## src/rtl/eco32f_cache_refill_if.sv

```systemverilog
// Wishbone B3 read-burst port between the eco32f cache refill controller
// and the memory bus.
//
// Handshake: the master holds cyc and stb high, with a stable adr/cti/bte,
// for every beat of a burst. A beat completes in the cycle where the slave
// drives ack (data valid on dat_i) or err (beat failed, burst abandoned).
// A cycle with neither ack nor err is a wait state and nothing advances.
interface eco32f_cache_refill_if;
  logic [31:0] wbm_adr_o;
  logic        wbm_cyc_o;
  logic        wbm_stb_o;
  logic        wbm_we_o;
  logic [3:0]  wbm_sel_o;
  logic [2:0]  wbm_cti_o;
  logic [1:0]  wbm_bte_o;
  logic [31:0] wbm_dat_i;
  logic        wbm_ack_i;
  logic        wbm_err_i;

  modport master (
    output wbm_adr_o, wbm_cyc_o, wbm_stb_o, wbm_we_o, wbm_sel_o, wbm_cti_o, wbm_bte_o,
    input  wbm_dat_i, wbm_ack_i, wbm_err_i
  );

  modport slave (
    input  wbm_adr_o, wbm_cyc_o, wbm_stb_o, wbm_we_o, wbm_sel_o, wbm_cti_o, wbm_bte_o,
    output wbm_dat_i, wbm_ack_i, wbm_err_i
  );
endinterface

```

## src/rtl/eco32f_cache_refill.sv

```systemverilog
// eco32f cache refill / flush controller.
// Fetches one cache line as a critical-word-first wrapping Wishbone burst,
// writing each beat into the cache one cycle after its ack, and sweeps all
// sets with invalidating writes on a flush request. It is the only driver
// of the cache write port.
module eco32f_cache_refill #(
  parameter int LINE_WORDS_LOG2 = 3,
  parameter int INDEX_WIDTH     = 7
) (
  input  logic        clk,
  input  logic        rst,
  input  logic        refill_req,
  input  logic [31:0] refill_addr,
  input  logic        flush_req,
  output logic        refill_busy,
  output logic        refill_done,
  output logic        refill_err,
  output logic        crit_valid,
  output logic [31:0] crit_data,
  output logic        flush_done,
  output logic [31:0] cache_waddr,
  output logic [31:0] cache_wdata,
  output logic        cache_we,
  output logic        cache_invalidate,
  output logic [2:0]  state_dbg,
  eco32f_cache_refill_if.master wbm
);

  // Byte-offset bits inside a line, line-address bits above them, and the
  // zero bits above the set index in a flush address.
  localparam int OFF_W = LINE_WORDS_LOG2 + 2;
  localparam int TAG_W = 32 - OFF_W;
  localparam int HI_W  = 32 - INDEX_WIDTH - OFF_W;

  localparam logic [LINE_WORDS_LOG2-1:0] LAST_BEAT  = '1;
  localparam logic [INDEX_WIDTH-1:0]     LAST_INDEX = '1;

  // DRAIN is the cycle after the final ack: bus released, last beat written.
  // INVAL is the cycle after a bus error: the whole line is marked invalid.
  // FDONE carries the flush_done pulse.
  typedef enum logic [2:0] {
    S_IDLE   = 3'd0,
    S_REFILL = 3'd1,
    S_DRAIN  = 3'd2,
    S_INVAL  = 3'd3,
    S_DONE   = 3'd4,
    S_FLUSH  = 3'd5,
    S_FDONE  = 3'd6
  } state_t;

  state_t state;
  state_t state_next;

  logic [TAG_W-1:0]           line_q;      // line address of the miss
  logic [LINE_WORDS_LOG2-1:0] off_q;       // word offset of the current beat
  logic [LINE_WORDS_LOG2-1:0] beat_q;      // beats acked so far
  logic [INDEX_WIDTH-1:0]     idx_q;       // flush sweep set index
  logic                       err_q;       // refill aborted by bus error
  logic                       wr_pend_q;   // acked beat waiting to be written
  logic                       crit_pend_q; // the pending beat is the critical word
  logic [31:0]                wr_addr_q;
  logic [31:0]                wr_data_q;
  logic [31:0]                crit_q;
  logic [31:0]                bus_addr;
  logic                       beat_ok;
  logic                       beat_err;

  // The byte position inside the missing word does not affect a line fill.
  logic unused_addr_bits;
  assign unused_addr_bits = ^refill_addr[1:0];

  // Word address of the current beat: offset wraps inside the line.
  assign bus_addr = {line_q, off_q, 2'b00};

  // ack and err are exclusive on the bus; err wins if both ever appear.
  assign beat_err = (state == S_REFILL) && wbm.wbm_err_i;
  assign beat_ok  = (state == S_REFILL) && wbm.wbm_ack_i && !wbm.wbm_err_i;

  // State register.
  always_ff @(posedge clk or negedge rst) begin
    if (!rst) begin
      state <= S_IDLE;
    end else begin
      state <= state_next;
    end
  end

  // Next-state decode; flush has priority over a simultaneous refill.
  always_comb begin
    state_next = state;
    case (state)
      S_IDLE: begin
        if (flush_req) begin
          state_next = S_FLUSH;
        end else if (refill_req) begin
          state_next = S_REFILL;
        end
      end
      S_REFILL: begin
        if (beat_err) begin
          state_next = S_INVAL;
        end else if (beat_ok && (beat_q == LAST_BEAT)) begin
          state_next = S_DRAIN;
        end
      end
      S_DRAIN: state_next = S_DONE;
      S_INVAL: state_next = S_DONE;
      S_DONE:  state_next = S_IDLE;
      S_FLUSH: begin
        if (idx_q == LAST_INDEX) begin
          state_next = S_FDONE;
        end
      end
      S_FDONE: state_next = S_IDLE;
      default: state_next = S_IDLE;
    endcase
  end

  // Miss address capture, beat/offset counters and flush index.
  always_ff @(posedge clk or negedge rst) begin
    if (!rst) begin
      line_q <= '0;
      off_q  <= '0;
      beat_q <= '0;
      idx_q  <= '0;
      err_q  <= 1'b0;
    end else begin
      case (state)
        S_IDLE: begin
          beat_q <= '0;
          idx_q  <= '0;
          err_q  <= 1'b0;
          if (!flush_req && refill_req) begin
            line_q <= refill_addr[31:OFF_W];
            off_q  <= refill_addr[OFF_W-1:2];
          end
        end
        S_REFILL: begin
          if (beat_err) begin
            err_q <= 1'b1;
          end else if (beat_ok) begin
            off_q  <= off_q + 1'b1;
            beat_q <= beat_q + 1'b1;
          end
        end
        S_FLUSH: idx_q <= idx_q + 1'b1;
        default: ;
      endcase
    end
  end

  // Registered cache write of each acked beat; beat 0 is the critical word.
  always_ff @(posedge clk or negedge rst) begin
    if (!rst) begin
      wr_pend_q   <= 1'b0;
      crit_pend_q <= 1'b0;
      wr_addr_q   <= '0;
      wr_data_q   <= '0;
      crit_q      <= '0;
    end else begin
      wr_pend_q   <= beat_ok;
      crit_pend_q <= beat_ok && (beat_q == '0);
      if (beat_ok) begin
        wr_addr_q <= bus_addr;
        wr_data_q <= wbm.wbm_dat_i;
      end
      if (beat_ok && (beat_q == '0)) begin
        crit_q <= wbm.wbm_dat_i;
      end
    end
  end

  // Bus, cache-port and status outputs, decoded from registers only.
  always_comb begin
    wbm.wbm_cyc_o    = (state == S_REFILL);
    wbm.wbm_stb_o    = (state == S_REFILL);
    wbm.wbm_we_o     = 1'b0;
    wbm.wbm_sel_o    = 4'hf;
    wbm.wbm_bte_o    = 2'b10;
    wbm.wbm_cti_o    = 3'b000;
    wbm.wbm_adr_o    = '0;
    cache_we         = wr_pend_q;
    cache_invalidate = 1'b0;
    cache_waddr      = wr_addr_q;
    cache_wdata      = wr_data_q;
    if (state == S_REFILL) begin
      wbm.wbm_adr_o = bus_addr;
      wbm.wbm_cti_o = (beat_q == LAST_BEAT) ? 3'b111 : 3'b010;
    end
    if (state == S_INVAL) begin
      cache_we         = 1'b1;
      cache_invalidate = 1'b1;
      cache_waddr      = {line_q, {OFF_W{1'b0}}};
      cache_wdata      = '0;
    end
    if (state == S_FLUSH) begin
      cache_we         = 1'b1;
      cache_invalidate = 1'b1;
      cache_waddr      = {{HI_W{1'b0}}, idx_q, {OFF_W{1'b0}}};
      cache_wdata      = '0;
    end
    refill_busy = (state == S_REFILL) || (state == S_DRAIN) || (state == S_INVAL);
    refill_done = (state == S_DONE);
    refill_err  = (state == S_DONE) && err_q;
    flush_done  = (state == S_FDONE);
    crit_valid  = crit_pend_q;
    crit_data   = crit_q;
    state_dbg   = state;
  end

endmodule

```

## src/flat_wrapper.sv

```systemverilog
// flat-port wrapper written by rule: the top's interface ports become plain ports
module eco32f_cache_refill_flat 
#(
  parameter int LINE_WORDS_LOG2 = 3,
  parameter int INDEX_WIDTH     = 7
)
  (clk, rst, refill_req, refill_addr, flush_req, refill_busy, refill_done, refill_err, crit_valid, crit_data, flush_done, cache_waddr, cache_wdata, cache_we, cache_invalidate, state_dbg, wbm_wbm_adr_o, wbm_wbm_cyc_o, wbm_wbm_stb_o, wbm_wbm_we_o, wbm_wbm_sel_o, wbm_wbm_cti_o, wbm_wbm_bte_o, wbm_wbm_dat_i, wbm_wbm_ack_i, wbm_wbm_err_i);
  eco32f_cache_refill_if wbm_i ();
  input  logic clk;
  input  logic rst;
  input  logic refill_req;
  input  logic [31:0] refill_addr;
  input  logic flush_req;
  output logic refill_busy;
  output logic refill_done;
  output logic refill_err;
  output logic crit_valid;
  output logic [31:0] crit_data;
  output logic flush_done;
  output logic [31:0] cache_waddr;
  output logic [31:0] cache_wdata;
  output logic cache_we;
  output logic cache_invalidate;
  output logic [2:0] state_dbg;
  output wire logic [$bits(wbm_i.wbm_adr_o)-1:0] wbm_wbm_adr_o;
  output wire logic [$bits(wbm_i.wbm_cyc_o)-1:0] wbm_wbm_cyc_o;
  output wire logic [$bits(wbm_i.wbm_stb_o)-1:0] wbm_wbm_stb_o;
  output wire logic [$bits(wbm_i.wbm_we_o)-1:0] wbm_wbm_we_o;
  output wire logic [$bits(wbm_i.wbm_sel_o)-1:0] wbm_wbm_sel_o;
  output wire logic [$bits(wbm_i.wbm_cti_o)-1:0] wbm_wbm_cti_o;
  output wire logic [$bits(wbm_i.wbm_bte_o)-1:0] wbm_wbm_bte_o;
  input wire logic [$bits(wbm_i.wbm_dat_i)-1:0] wbm_wbm_dat_i;
  input wire logic [$bits(wbm_i.wbm_ack_i)-1:0] wbm_wbm_ack_i;
  input wire logic [$bits(wbm_i.wbm_err_i)-1:0] wbm_wbm_err_i;
  assign wbm_wbm_adr_o = wbm_i.wbm_adr_o;
  assign wbm_wbm_cyc_o = wbm_i.wbm_cyc_o;
  assign wbm_wbm_stb_o = wbm_i.wbm_stb_o;
  assign wbm_wbm_we_o = wbm_i.wbm_we_o;
  assign wbm_wbm_sel_o = wbm_i.wbm_sel_o;
  assign wbm_wbm_cti_o = wbm_i.wbm_cti_o;
  assign wbm_wbm_bte_o = wbm_i.wbm_bte_o;
  assign wbm_i.wbm_dat_i = wbm_wbm_dat_i;
  assign wbm_i.wbm_ack_i = wbm_wbm_ack_i;
  assign wbm_i.wbm_err_i = wbm_wbm_err_i;
  eco32f_cache_refill #(.LINE_WORDS_LOG2(LINE_WORDS_LOG2), .INDEX_WIDTH(INDEX_WIDTH)) u_core (.clk(clk), .rst(rst), .refill_req(refill_req), .refill_addr(refill_addr), .flush_req(flush_req), .refill_busy(refill_busy), .refill_done(refill_done), .refill_err(refill_err), .crit_valid(crit_valid), .crit_data(crit_data), .flush_done(flush_done), .cache_waddr(cache_waddr), .cache_wdata(cache_wdata), .cache_we(cache_we), .cache_invalidate(cache_invalidate), .state_dbg(state_dbg), .wbm(wbm_i));
endmodule
```

## config.mk

```make
export PLATFORM = asap7
export DESIGN_NAME = eco32f_cache_refill_flat
export DESIGN_NICKNAME = d
export VERILOG_FILES = /design/src/rtl/eco32f_cache_refill_if.sv /design/src/rtl/eco32f_cache_refill.sv /design/src/flat_wrapper.sv
export SDC_FILE = /design/constraint.sdc
export NUM_CORES = 1
export LEC_CHECK = 0
export BUFFER_PORTS_ARGS = -buffer_cell BUFx2_ASAP7_75t_R
export CAP_MARGIN = 10
export CORE_MARGIN = 3
export CORE_UTILIZATION = 45
export CORNER = TC
export CTS_BUF_LIST = BUFx2_ASAP7_75t_R
export CTS_CLUSTER_SIZE = 16
export DETAILED_ROUTE_END_ITERATION = 10
export GPL_TIMING_DRIVEN = 0
export PLACE_DENSITY = 0.71
export SLEW_MARGIN = 20
export SYNTH_ARGS = -nofsm -noshare
export SYNTH_HDL_FRONTEND = slang
export SYNTH_SLANG_ARGS = --single-unit
```

## constraint.sdc

```tcl
# times in ps, capacitances in fF
create_clock -name clk -period 460 [get_ports clk]
set_clock_uncertainty 15 [all_clocks]
set_input_delay 23 -clock clk [delete_from_list [all_inputs] [get_ports clk]]
set_output_delay 23 -clock clk [all_outputs]
set_load 1 [all_outputs]
```

Yosys cells after proc, flatten, opt, wreduce, memory -nomap -nowiden

Index checks and enable logic that the tools add are counted.

Register bits: 140
Input bits: 70

Add/sub/neg operators: 3
Equal/unequal tests: 15
Multiplexer cells: 27
Reductions and logical operators: 21

Operator list:

| cell                                                  | count |
|---|---|
| 2-to-1 mux 32 bit                                     | 5 |
| 2-to-1 mux 3 bit                                      | 12 |
| case mux 7 bit (2 select lines)                       | 1 |
| == test 3 bit, second input constant                  | 4 |
| case mux 3 bit (2 select lines)                       | 2 |
| case mux 3 bit (4 select lines)                       | 1 |
| inequality test 2 x 1 -> 1 bit, second input constant | 4 |
| adder 7 x 1 -> 7 bit, second input constant           | 1 |
| == test 7 bit, second input constant                  | 1 |
| logical AND 1 bit                                     | 7 |
| adder 3 x 1 -> 3 bit, second input constant           | 2 |
| == test 3 x 2 -> 1 bit, second input constant         | 2 |
| logical NOT 3 bit                                     | 2 |
| AND reduction 3 bit                                   | 2 |
| 2-to-1 mux 1 bit                                      | 5 |
| AND reduction 2 bit                                   | 2 |
| AND reduction 4 bit                                   | 1 |
| nonzero test 2 bit                                    | 2 |
| == test 3 x 1 -> 1 bit, second input constant         | 1 |
| inequality test 3 x 1 -> 1 bit, second input constant | 1 |
| inequality test 3 bit, second input constant          | 1 |
| logical NOT 1 bit                                     | 2 |
| logical OR 1 bit                                      | 2 |
| inequality test 2 bit, second input constant          | 1 |
| 2 further kinds                                       | 2 |

Longest topological paths before layout

Gate-level depths: netlist (run 1).

Word-level depth: 7
Depth in mapped cells: 7

Least setup slack after synthesis (run 1)

No wires, ideal clock.

Path type: flip-flop to output port
Start: register u_core.state[2], in the netlist u_core.state_dbg[2]
End: output port wbm_wbm_cti_o[2]
Arrival time: 239.7 ps
Path slack: 182.3 ps
Stages on the path, launching flop included: 8
Buffers on the path: 3
Path through: DFFASRHQNx1 > INVx3 > OR3x1 > BUFx2 > BUFx2 > OR3x1 > INVx1 > BUFx2

Cells in the longest elaborated chain, start to end: 2

Ends and longest elaborated chain:

| element                | line                       | source |
|---|---|---|
| from (decl)            | eco32f_cache_refill.sv:51  | `state_t state;` |
| from (signal assigned) | eco32f_cache_refill.sv:84  | `state <= state_next;` |
| == test 3 x 1 -> 1 bit | eco32f_cache_refill.sv:186 | `if (state == S_REFILL) begin` |
| 2-to-1 mux 3 bit       | eco32f_cache_refill.sv:186 |  |
| to (decl)              | flat_wrapper.sv:30         | `output wire logic [$bits(wbm_i.wbm_cti_o)-1:0] wbm_wbm_cti_o;` |

Every way passes these cells.

Worst setup path after layout (run 1)

Start: register u_core.state[1], in the netlist u_core.state_dbg[1]
End: output port cache_wdata[29]

Cells in the longest elaborated chain, start to end: 3

Ends and longest elaborated chain:

| element                | line                       | source |
|---|---|---|
| == test 3 x 2 -> 1 bit | eco32f_cache_refill.sv:190 | `if (state == S_INVAL) begin` |
| 2-to-1 mux 32 bit      | eco32f_cache_refill.sv:190 |  |
| 2-to-1 mux 32 bit *    | eco32f_cache_refill.sv:196 | `if (state == S_FLUSH) begin` |
| to (decl)              | flat_wrapper.sv:21         | `output logic [31:0] cache_wdata;` |

Mark *: on every way between the ends. The rest lies on a longest branch, timed or not.

==> results of run 1 <==
## registers in the layout, summed over array words and instances, names as in the netlist
signal / flops
u_core.crit_valid: 1
u_core.beat_q: 3
u_core.line_q: 27
u_core.wr_data_q: 32
u_core.wr_pend_q: 1
u_core.state_dbg: 3
u_core.crit_data: 32
u_core.idx_q: 7
u_core.off_q: 3
u_core.err_q: 1
u_core.wr_addr_q: 30
## cells by family after synthesis
logic type	share of synthesized area, %
AO/OA/AOI/OAI	18.3
AND/OR/NAND/NOR	22.0
buffers and inverters	9.06
other	0.0833
flip-flops	50.6
## per-stage QoR
step                power [mW]  hold slack [ps]  utilization, %  worst slack [ps]  instance area (µm²)
floorplan                 1.46            -13.2               -               182                  111
detailed placement        1.84             27.7            57.8               138                  131
CTS                       2.16            -51.4            67.3              36.7                  152
global route              2.27             2.67            69.8              20.7                  158
finish                    2.18             8.86            69.8              37.1                  158
global placement          1.83             32.6            57.4               138                  130
## power groups by stage
stage,registers [mW],logic (mW),clock network (mW)
3_3_place_gp,0.746,1.09,0
3_5_place_dp,0.746,1.10,0
5_1_grt,0.744,1.30,0.221
2_1_floorplan,0.728,0.732,0
4_1_cts,0.733,1.22,0.210
6_report,0.735,1.24,0.209
## final cells by class
cell class | instances | area (µm²)
sequential | 140 | 53.1
inverter | 76 | 3.38
timing repair buffer | 534 | 39.7
tie | 151 | 6.60
clock buffer | 17 | 1.24
multi-input combinational | 451 | 42.3
buffer | 67 | 6.12
clock inverter | 15 | 2.22
tap | 110 | 3.21
fill | 1162 | 68.3
## critical path, cell delays in order (launching register included)
cell                     delay (ps)
DFFASRHQNx1_ASAP7_75t_R          73
BUFx2_ASAP7_75t_R                40
OR3x1_ASAP7_75t_R                34
BUFx3_ASAP7_75t_R                26
NAND2x2_ASAP7_75t_R              37
BUFx4f_ASAP7_75t_R               41
NOR2x1_ASAP7_75t_R               15
BUFx2_ASAP7_75t_R                24
## cell usage in the layout, fill, tap and decap left out, drive strengths merged
| cell type | netlist | routed |
|---|---|---|
| TIEHI | 1 | 145 |
| CKINVDC | 0 | 4 |
| OR3 | 10 | 10 |
| AO32 | 2 | 2 |
| OR2 | 3 | 3 |
| INV | 76 | 87 |
| AOI21 | 17 | 17 |
| OR5 | 2 | 2 |
| TIELO | 1 | 6 |
| OR4 | 2 | 2 |
| NOR3 | 1 | 1 |
| AND4 | 11 | 11 |
| AND3 | 39 | 39 |
| AND2 | 20 | 20 |
| OA21 | 28 | 28 |
| AO22 | 6 | 6 |
| OAI21 | 7 | 7 |
| NAND2 | 46 | 46 |
| NOR2 | 124 | 124 |
| NAND3 | 1 | 1 |
| OAI22 | 1 | 1 |
| AO21 | 108 | 108 |
| BUF | 67 | 618 |
| DFFASRHQN | 140 | 140 |
| AO222 | 1 | 1 |
| AOI22 | 1 | 1 |
| OA211 | 21 | 21 |
## per-layer routing
layer  vias to the layer above  global-route usage, %  routed length [µm]
M1                        3638                      -                   -
M2                        5334                   17.8                1150
M3                         776                   16.8                1670
M4                         118                   5.12                 516
M5                           0                   2.61                 144
M6                           0                      0                   0
M7                           -                      0                   0
## worst paths after layout
kind,startpoint,endpoint,cells after the start
worst max-delay path,u_core.state_dbg[1],cache_wdata[29],7
worst min register to register,u_core.wr_addr_q[8],u_core.wr_addr_q[8],1
worst min-delay path,flush_req,u_core.state_dbg[1],6
max in group asynchronous,rst,u_core.state_dbg[0],7
worst max register to register,u_core.state_dbg[0],u_core.off_q[2],8
min in group asynchronous,rst,u_core.wr_addr_q[27],7
==> impl_metrics.json, run 1 <==
{
  "outcome": "finished clean",
  "power.switching_fraction_pct": 40.6,
  "antennaDiodeCount": 0,
  "timing.setup.tns_ps": 0,
  "cts.root.buffer_cell": "BUFx2_ASAP7_75t_R",
  "timing.reg2reg.setup_slack_ps": 147,
  "worst-slew-pin-transition_ps": 219,
  "final_cell_count_no_fill": 1561,
  "area.growth.synth_to_final_pct": 50.4,
  "yosys_most_used_dff": "DFFASRHQNx1_ASAP7_75t_R",
  "coreArea_um2": 226,
  "vias_per_cell": 6.32,
  "synth.lib_cells_used.distinct": 34,
  "grt_setup_unrepaired": "no",
  "ctsLongestPathBuffers": 2,
  "maxCapViolations": 0,
  "library_cell_occupying_the_most_area_in_the_post_synthesis_netlist": "DFFASRHQNx1_ASAP7_75t_R",
  "crit_type": "register to output port",
  "globalplace.congestion": 0.561,
  "cts_htree_levels": 4,
  "synth.top_cells.by_area": "DFFASRHQNx1_ASAP7_75t_R (51%), NOR2x1_ASAP7_75t_R (10%), AO21x1_ASAP7_75t_R (8.2%)",
  "p_per_area_mw_per_mm2": 13800,
  "chipHeight_um": 21.3,
  "seqPwrFrac_pct": 33.7,
  "timing.hold.worst.class": "input pin to register",
  "tritoncts.num_buffers": 17,
  "number_of_global_route_vias_before_repair": 8604,
  "clkSlewWorstSetupHoldPaths_ps": 41,
  "syn_inst": 736,
  "intPower_mw": 1.30,
  "switching_power_mw": 0.888,
  "wp_data_required_ps": 422,
  "cts_tree": "built",
  "synthesis_warnings": 1,
  "grt_remaining_overflow": 0,
  "synthDominantCellAreaShare_pct": 50.6,
  "most_numerous_cell_types_in_the_synthesized_netlist": "DFFASRHQNx1_ASAP7_75t_R (140), NOR2x1_ASAP7_75t_R (124), AO21x1_ASAP7_75t_R (98)",
  "grt_pass1_wl_um": 4960,
  "cts.hold.buffers_added": 248,
  "period_needed_ps": 423,
  "timing.slew.headroom_pct": 31.7,
  "critPathLaunchType": "register",
  "clock_power_share_pct": 9.6,
  "post-route-period-util_pct": 91.9,
  "synth.cell_area_um2": 105,
  "ys_seq_area_share_pct": 50.6,
  "leakage_power_nw": 116,
  "postCtsSetupRepairBufs": 0,
  "grtUsageTotal_pct": 8.64,
  "vdd.ir_drop.worst_mv": 4.25,
  "antenna_violating_nets_post_route": 0,
  "aggregate_routed_wire_length_um": 3480,
  "clk-insertion-delay-late_ps": 87,
  "fraction_of_layout_instances_using_a_drive_strength_above_1_pct": 49.6,
  "maxClockFrequency_mhz": 2360,
  "crit_path_end_kind": "output port",
  "floorplan.initialDensity_pct": 46.4,
  "finalMaxSlewViolations": 0,
  "clock_sinks": 140,
  "comb_power_share_pct": 56.7,
  "postSynth.asyncResetShare_pct": 100,
  "die_w_um": 21.3,
  "synth.ff_latch_count": 140,
  "final_nets": 1508,
  "worst-endpoint-arrival_ps": 385,
  "die_area_um2": 452,
  "post_cts.resized_instances": 0,
  "detail_route.iter0.violations": 224,
  "drt_first_pass_iters": 4,
  "row_count": 55,
  "grt_start_max_net_pins": 50,
  "biggest_fanout_along_the_worst_timing_path": 10,
  "post_synth.cell_area_avg_um2": 0.143,
  "dp_cells": 1203,
  "final-hold-violation-count": 0,
  "routedWlPerCell_um": 2.23,
  "synth.most_common_cell": "DFFASRHQNx1_ASAP7_75t_R",
  "io_buffers": 206,
  "finalSetupViolCount": 0,
  "post_dp_hpwl_um": 2420,
  "detailroute.via_count": 9866,
  "top_level_ports": 220,
  "drcViolationCount": 0
}
(Power assumes the default switching activity.)
==> run 2, diff against run 1 <==
--- a/config.mk
+++ b/config.mk
@@ -10,7 +10,7 @@
 export CORE_MARGIN = 3
 export CORE_UTILIZATION = 45
 export CORNER = TC
-export CTS_BUF_LIST = BUFx2_ASAP7_75t_R
+export CTS_BUF_LIST = BUFx4_ASAP7_75t_R BUFx8_ASAP7_75t_R
 export CTS_CLUSTER_SIZE = 16
 export DETAILED_ROUTE_END_ITERATION = 10
 export GPL_TIMING_DRIVEN = 0
==> impl_metrics.json, run 2 (synthesized netlist as in run 1, its figures left out) <==
{
  "cts_tree": "built",
  "dr_wl_m4_um": 501,
  "tritoncts.num_buffers": 17,
  "switching_power_mw": 0.880,
  "row_count": 55,
  "finalMaxSlewViolations": 0,
  "post-route-period-util_pct": 89.2,
  "grt_remaining_overflow": 0,
  "endpoint_of_the_most_critical_register_to_register_path": "u_core.line_q[9]",
  "biggest_fanout_along_the_worst_timing_path": 10,
  "grt_setup_unrepaired": "no",
  "seqPwrFrac_pct": 32.7,
  "finalSetupViolCount": 0,
  "intPower_mw": 1.38,
  "layout_commonest_cell": "BUFx2_ASAP7_75t_R",
  "critical_path.most_common_cell": "BUFx2_ASAP7_75t_R",
  "area.growth.synth_to_final_pct": 47.4,
  "crit_type": "register to output port",
  "number_of_global_route_vias_before_repair": 8568,
  "total_power_mw": 2.26,
  "ctsLongestPathBuffers": 2,
  "route.m3.wl_um": 1550,
  "period_needed_ps": 410,
  "clkSlewWorstSetupHoldPaths_ps": 18,
  "r2r-start": "u_core.state_dbg[2]",
  "die_area_um2": 452,
  "grtUsagem3_pct": 16.6,
  "chipHeight_um": 21.3,
  "io_buffers": 206,
  "sequential_cell_area_um2": 53.1,
  "crit_path_end_kind": "output port",
  "antenna_violating_nets_post_route": 0,
  "timing.slew.headroom_pct": 36.0,
  "cts.hold.buffers_added": 248,
  "vdd.ir_drop.worst_mv": 4.82,
  "routedWlPerCell_um": 2.24,
  "cell_by_cell_listing_of_the_critical_path": "BUFx2, OR3x1, BUFx3, NAND2x2, BUFx4f, NOR2x1, BUFx2",
  "top_level_ports": 220,
  "filler_cell_count_in_the_final_layout": 1206,
  "floorplan.initialDensity_pct": 46.4,
  "aggregate_routed_wire_length_um": 3350,
  "critPathLaunchType": "register",
  "antennaDiodeCount": 0,
  "final-hold-violation-count": 0,
  "final_nets": 1441,
  "m4_usage_pct": 5.18,
  "grt_start_max_net_pins": 50,
  "slowest_cell_on_the_critical_path": "DFFASRHQNx1_ASAP7_75t_R",
  "most-common-layout-cells": "BUFx2_ASAP7_75t_R (506), TIEHIx1_ASAP7_75t_R (145), DFFASRHQNx1_ASAP7_75t_R (140)",
  "die_w_um": 21.3,
  "coreArea_um2": 226,
  "timing.hold.worst.class": "input pin to register",
  "post_cts.resized_instances": 0,
  "maxCapViolations": 0,
  "detail_route.iter0.violations": 222,
  "maxClockFrequency_mhz": 2440,
  "cts.root.buffer_cell": "BUFx4_ASAP7_75t_R",
  "dp_cells": 1203,
  "holdPathStages": 5,
  "post_dp_hpwl_um": 2420,
  "final_cell_count_no_fill": 1494,
  "vias_per_cell": 6.31,
  "fraction_of_layout_instances_using_a_drive_strength_above_1_pct": 47.2,
  "comb_power_share_pct": 53.9,
  "p_per_area_mw_per_mm2": 14600,
  "holdCritStartpoint": "wbm_wbm_dat_i[17]",
  "worst-endpoint-arrival_ps": 372,
  "multi_input_comb_area_um2": 42.3,
  "min_delay_worst_endpoint": "u_core.crit_data[17]",
  "wl_m2_um": 1150,
  "cts_htree_levels": 4,
  "postCtsSetupRepairBufs": 0,
  "drt_first_pass_iters": 4,
  "most_heavily_used_metal_layer_in_global_routing": "M2",
  "power.switching_fraction_pct": 39.0,
  "timing.setup.tns_ps": 0,
  "grtUsageTotal_pct": 8.59,
  "drcViolationCount": 0,
  "globalplace.congestion": 0.561,
  "detailroute.via_count": 9434,
  "leakage_power_nw": 114,
  "timing.reg2reg.setup_slack_ps": 152,
  "slowest_delay_ps": 66,
  "wp_data_required_ps": 422,
  "grt_pass1_wl_um": 4930,
  "worst-slew-pin-transition_ps": 205,
  "clk-insertion-delay-late_ps": 80,
  "groute.layer.m2.usage_pct": 17.8,
  "outcome": "finished clean",
  "worstRegToRegCells": 7,
  "clock_sinks": 140,
  "clock_power_share_pct": 13.4
}
==> run 2: cell types whose count changed in the layout (fill, tap and decap cells not counted) <==
cell / delta
BUFx2_ASAP7_75t_R: -84
BUFx4_ASAP7_75t_R: +1
BUFx8_ASAP7_75t_R: +17
INVx2_ASAP7_75t_R: -1
==> run 2: area by class of cell <==
class                      instances  area share (%)
buffer                            67            3.96
clock buffer                      18            1.99
timing repair buffer             467            22.5
clock inverter                    14            1.39
sequential                       140            34.3
tie                              151            4.27
multi-input combinational        451            27.3
inverter                          76            2.19
tap                              110            2.07
==> run 2: how the worst max path moves through the flow <==
stage                             start               end  cells past startpoint
finish              u_core.state_dbg[1]   cache_wdata[29]                      7
global route        u_core.state_dbg[1]   cache_wdata[30]                      7
CTS                 u_core.state_dbg[1]   cache_wdata[29]                      7
detailed placement  u_core.state_dbg[0]   cache_wdata[29]                      7
global placement    u_core.state_dbg[0]   cache_wdata[29]                      7
floorplan           u_core.state_dbg[2]  wbm_wbm_cti_o[2]                      7
==> run 2: power by group through the flow <==
stage / Combinational (mW) / Sequential [mW] / Clock (mW)
final: 1.22 / 0.739 / 0.302
after CTS: 1.22 / 0.738 / 0.305
after detailed placement: 1.10 / 0.746 / 0
after global placement: 1.09 / 0.746 / 0
after global routing: 1.29 / 0.748 / 0.317
after floorplan: 0.732 / 0.728 / 0
==> run 2: critical path: cells and delay by family, from the launching register on <==
kind,cells,cell delay [ps]
buffers and inverters,4,131
AND/OR/NAND/NOR,3,86
flip-flops,1,66
==> run 2: routing by layer <==
metal	vias up	share of wire [%]
M3	717	46
M7	-	0
M5	0	4.3
M4	121	15
M1	3504	-
M2	5092	34
M6	0	0
==> run 2: per-stage QoR <==
| step | hold WS (ps) | utilization, % | area, µm² | worst slack, ps |
|---|---|---|---|---|
| after floorplan | -13.2 | - | 111 | 182 |
| after CTS | -3.39 | 68.1 | 154 | 50.3 |
| after detailed placement | 27.7 | 57.8 | 131 | 138 |
| after global placement | 32.6 | 57.4 | 130 | 138 |
| after global routing | 0.500 | 68.4 | 155 | 36.6 |
| final | 5.42 | 68.4 | 155 | 49.7 |
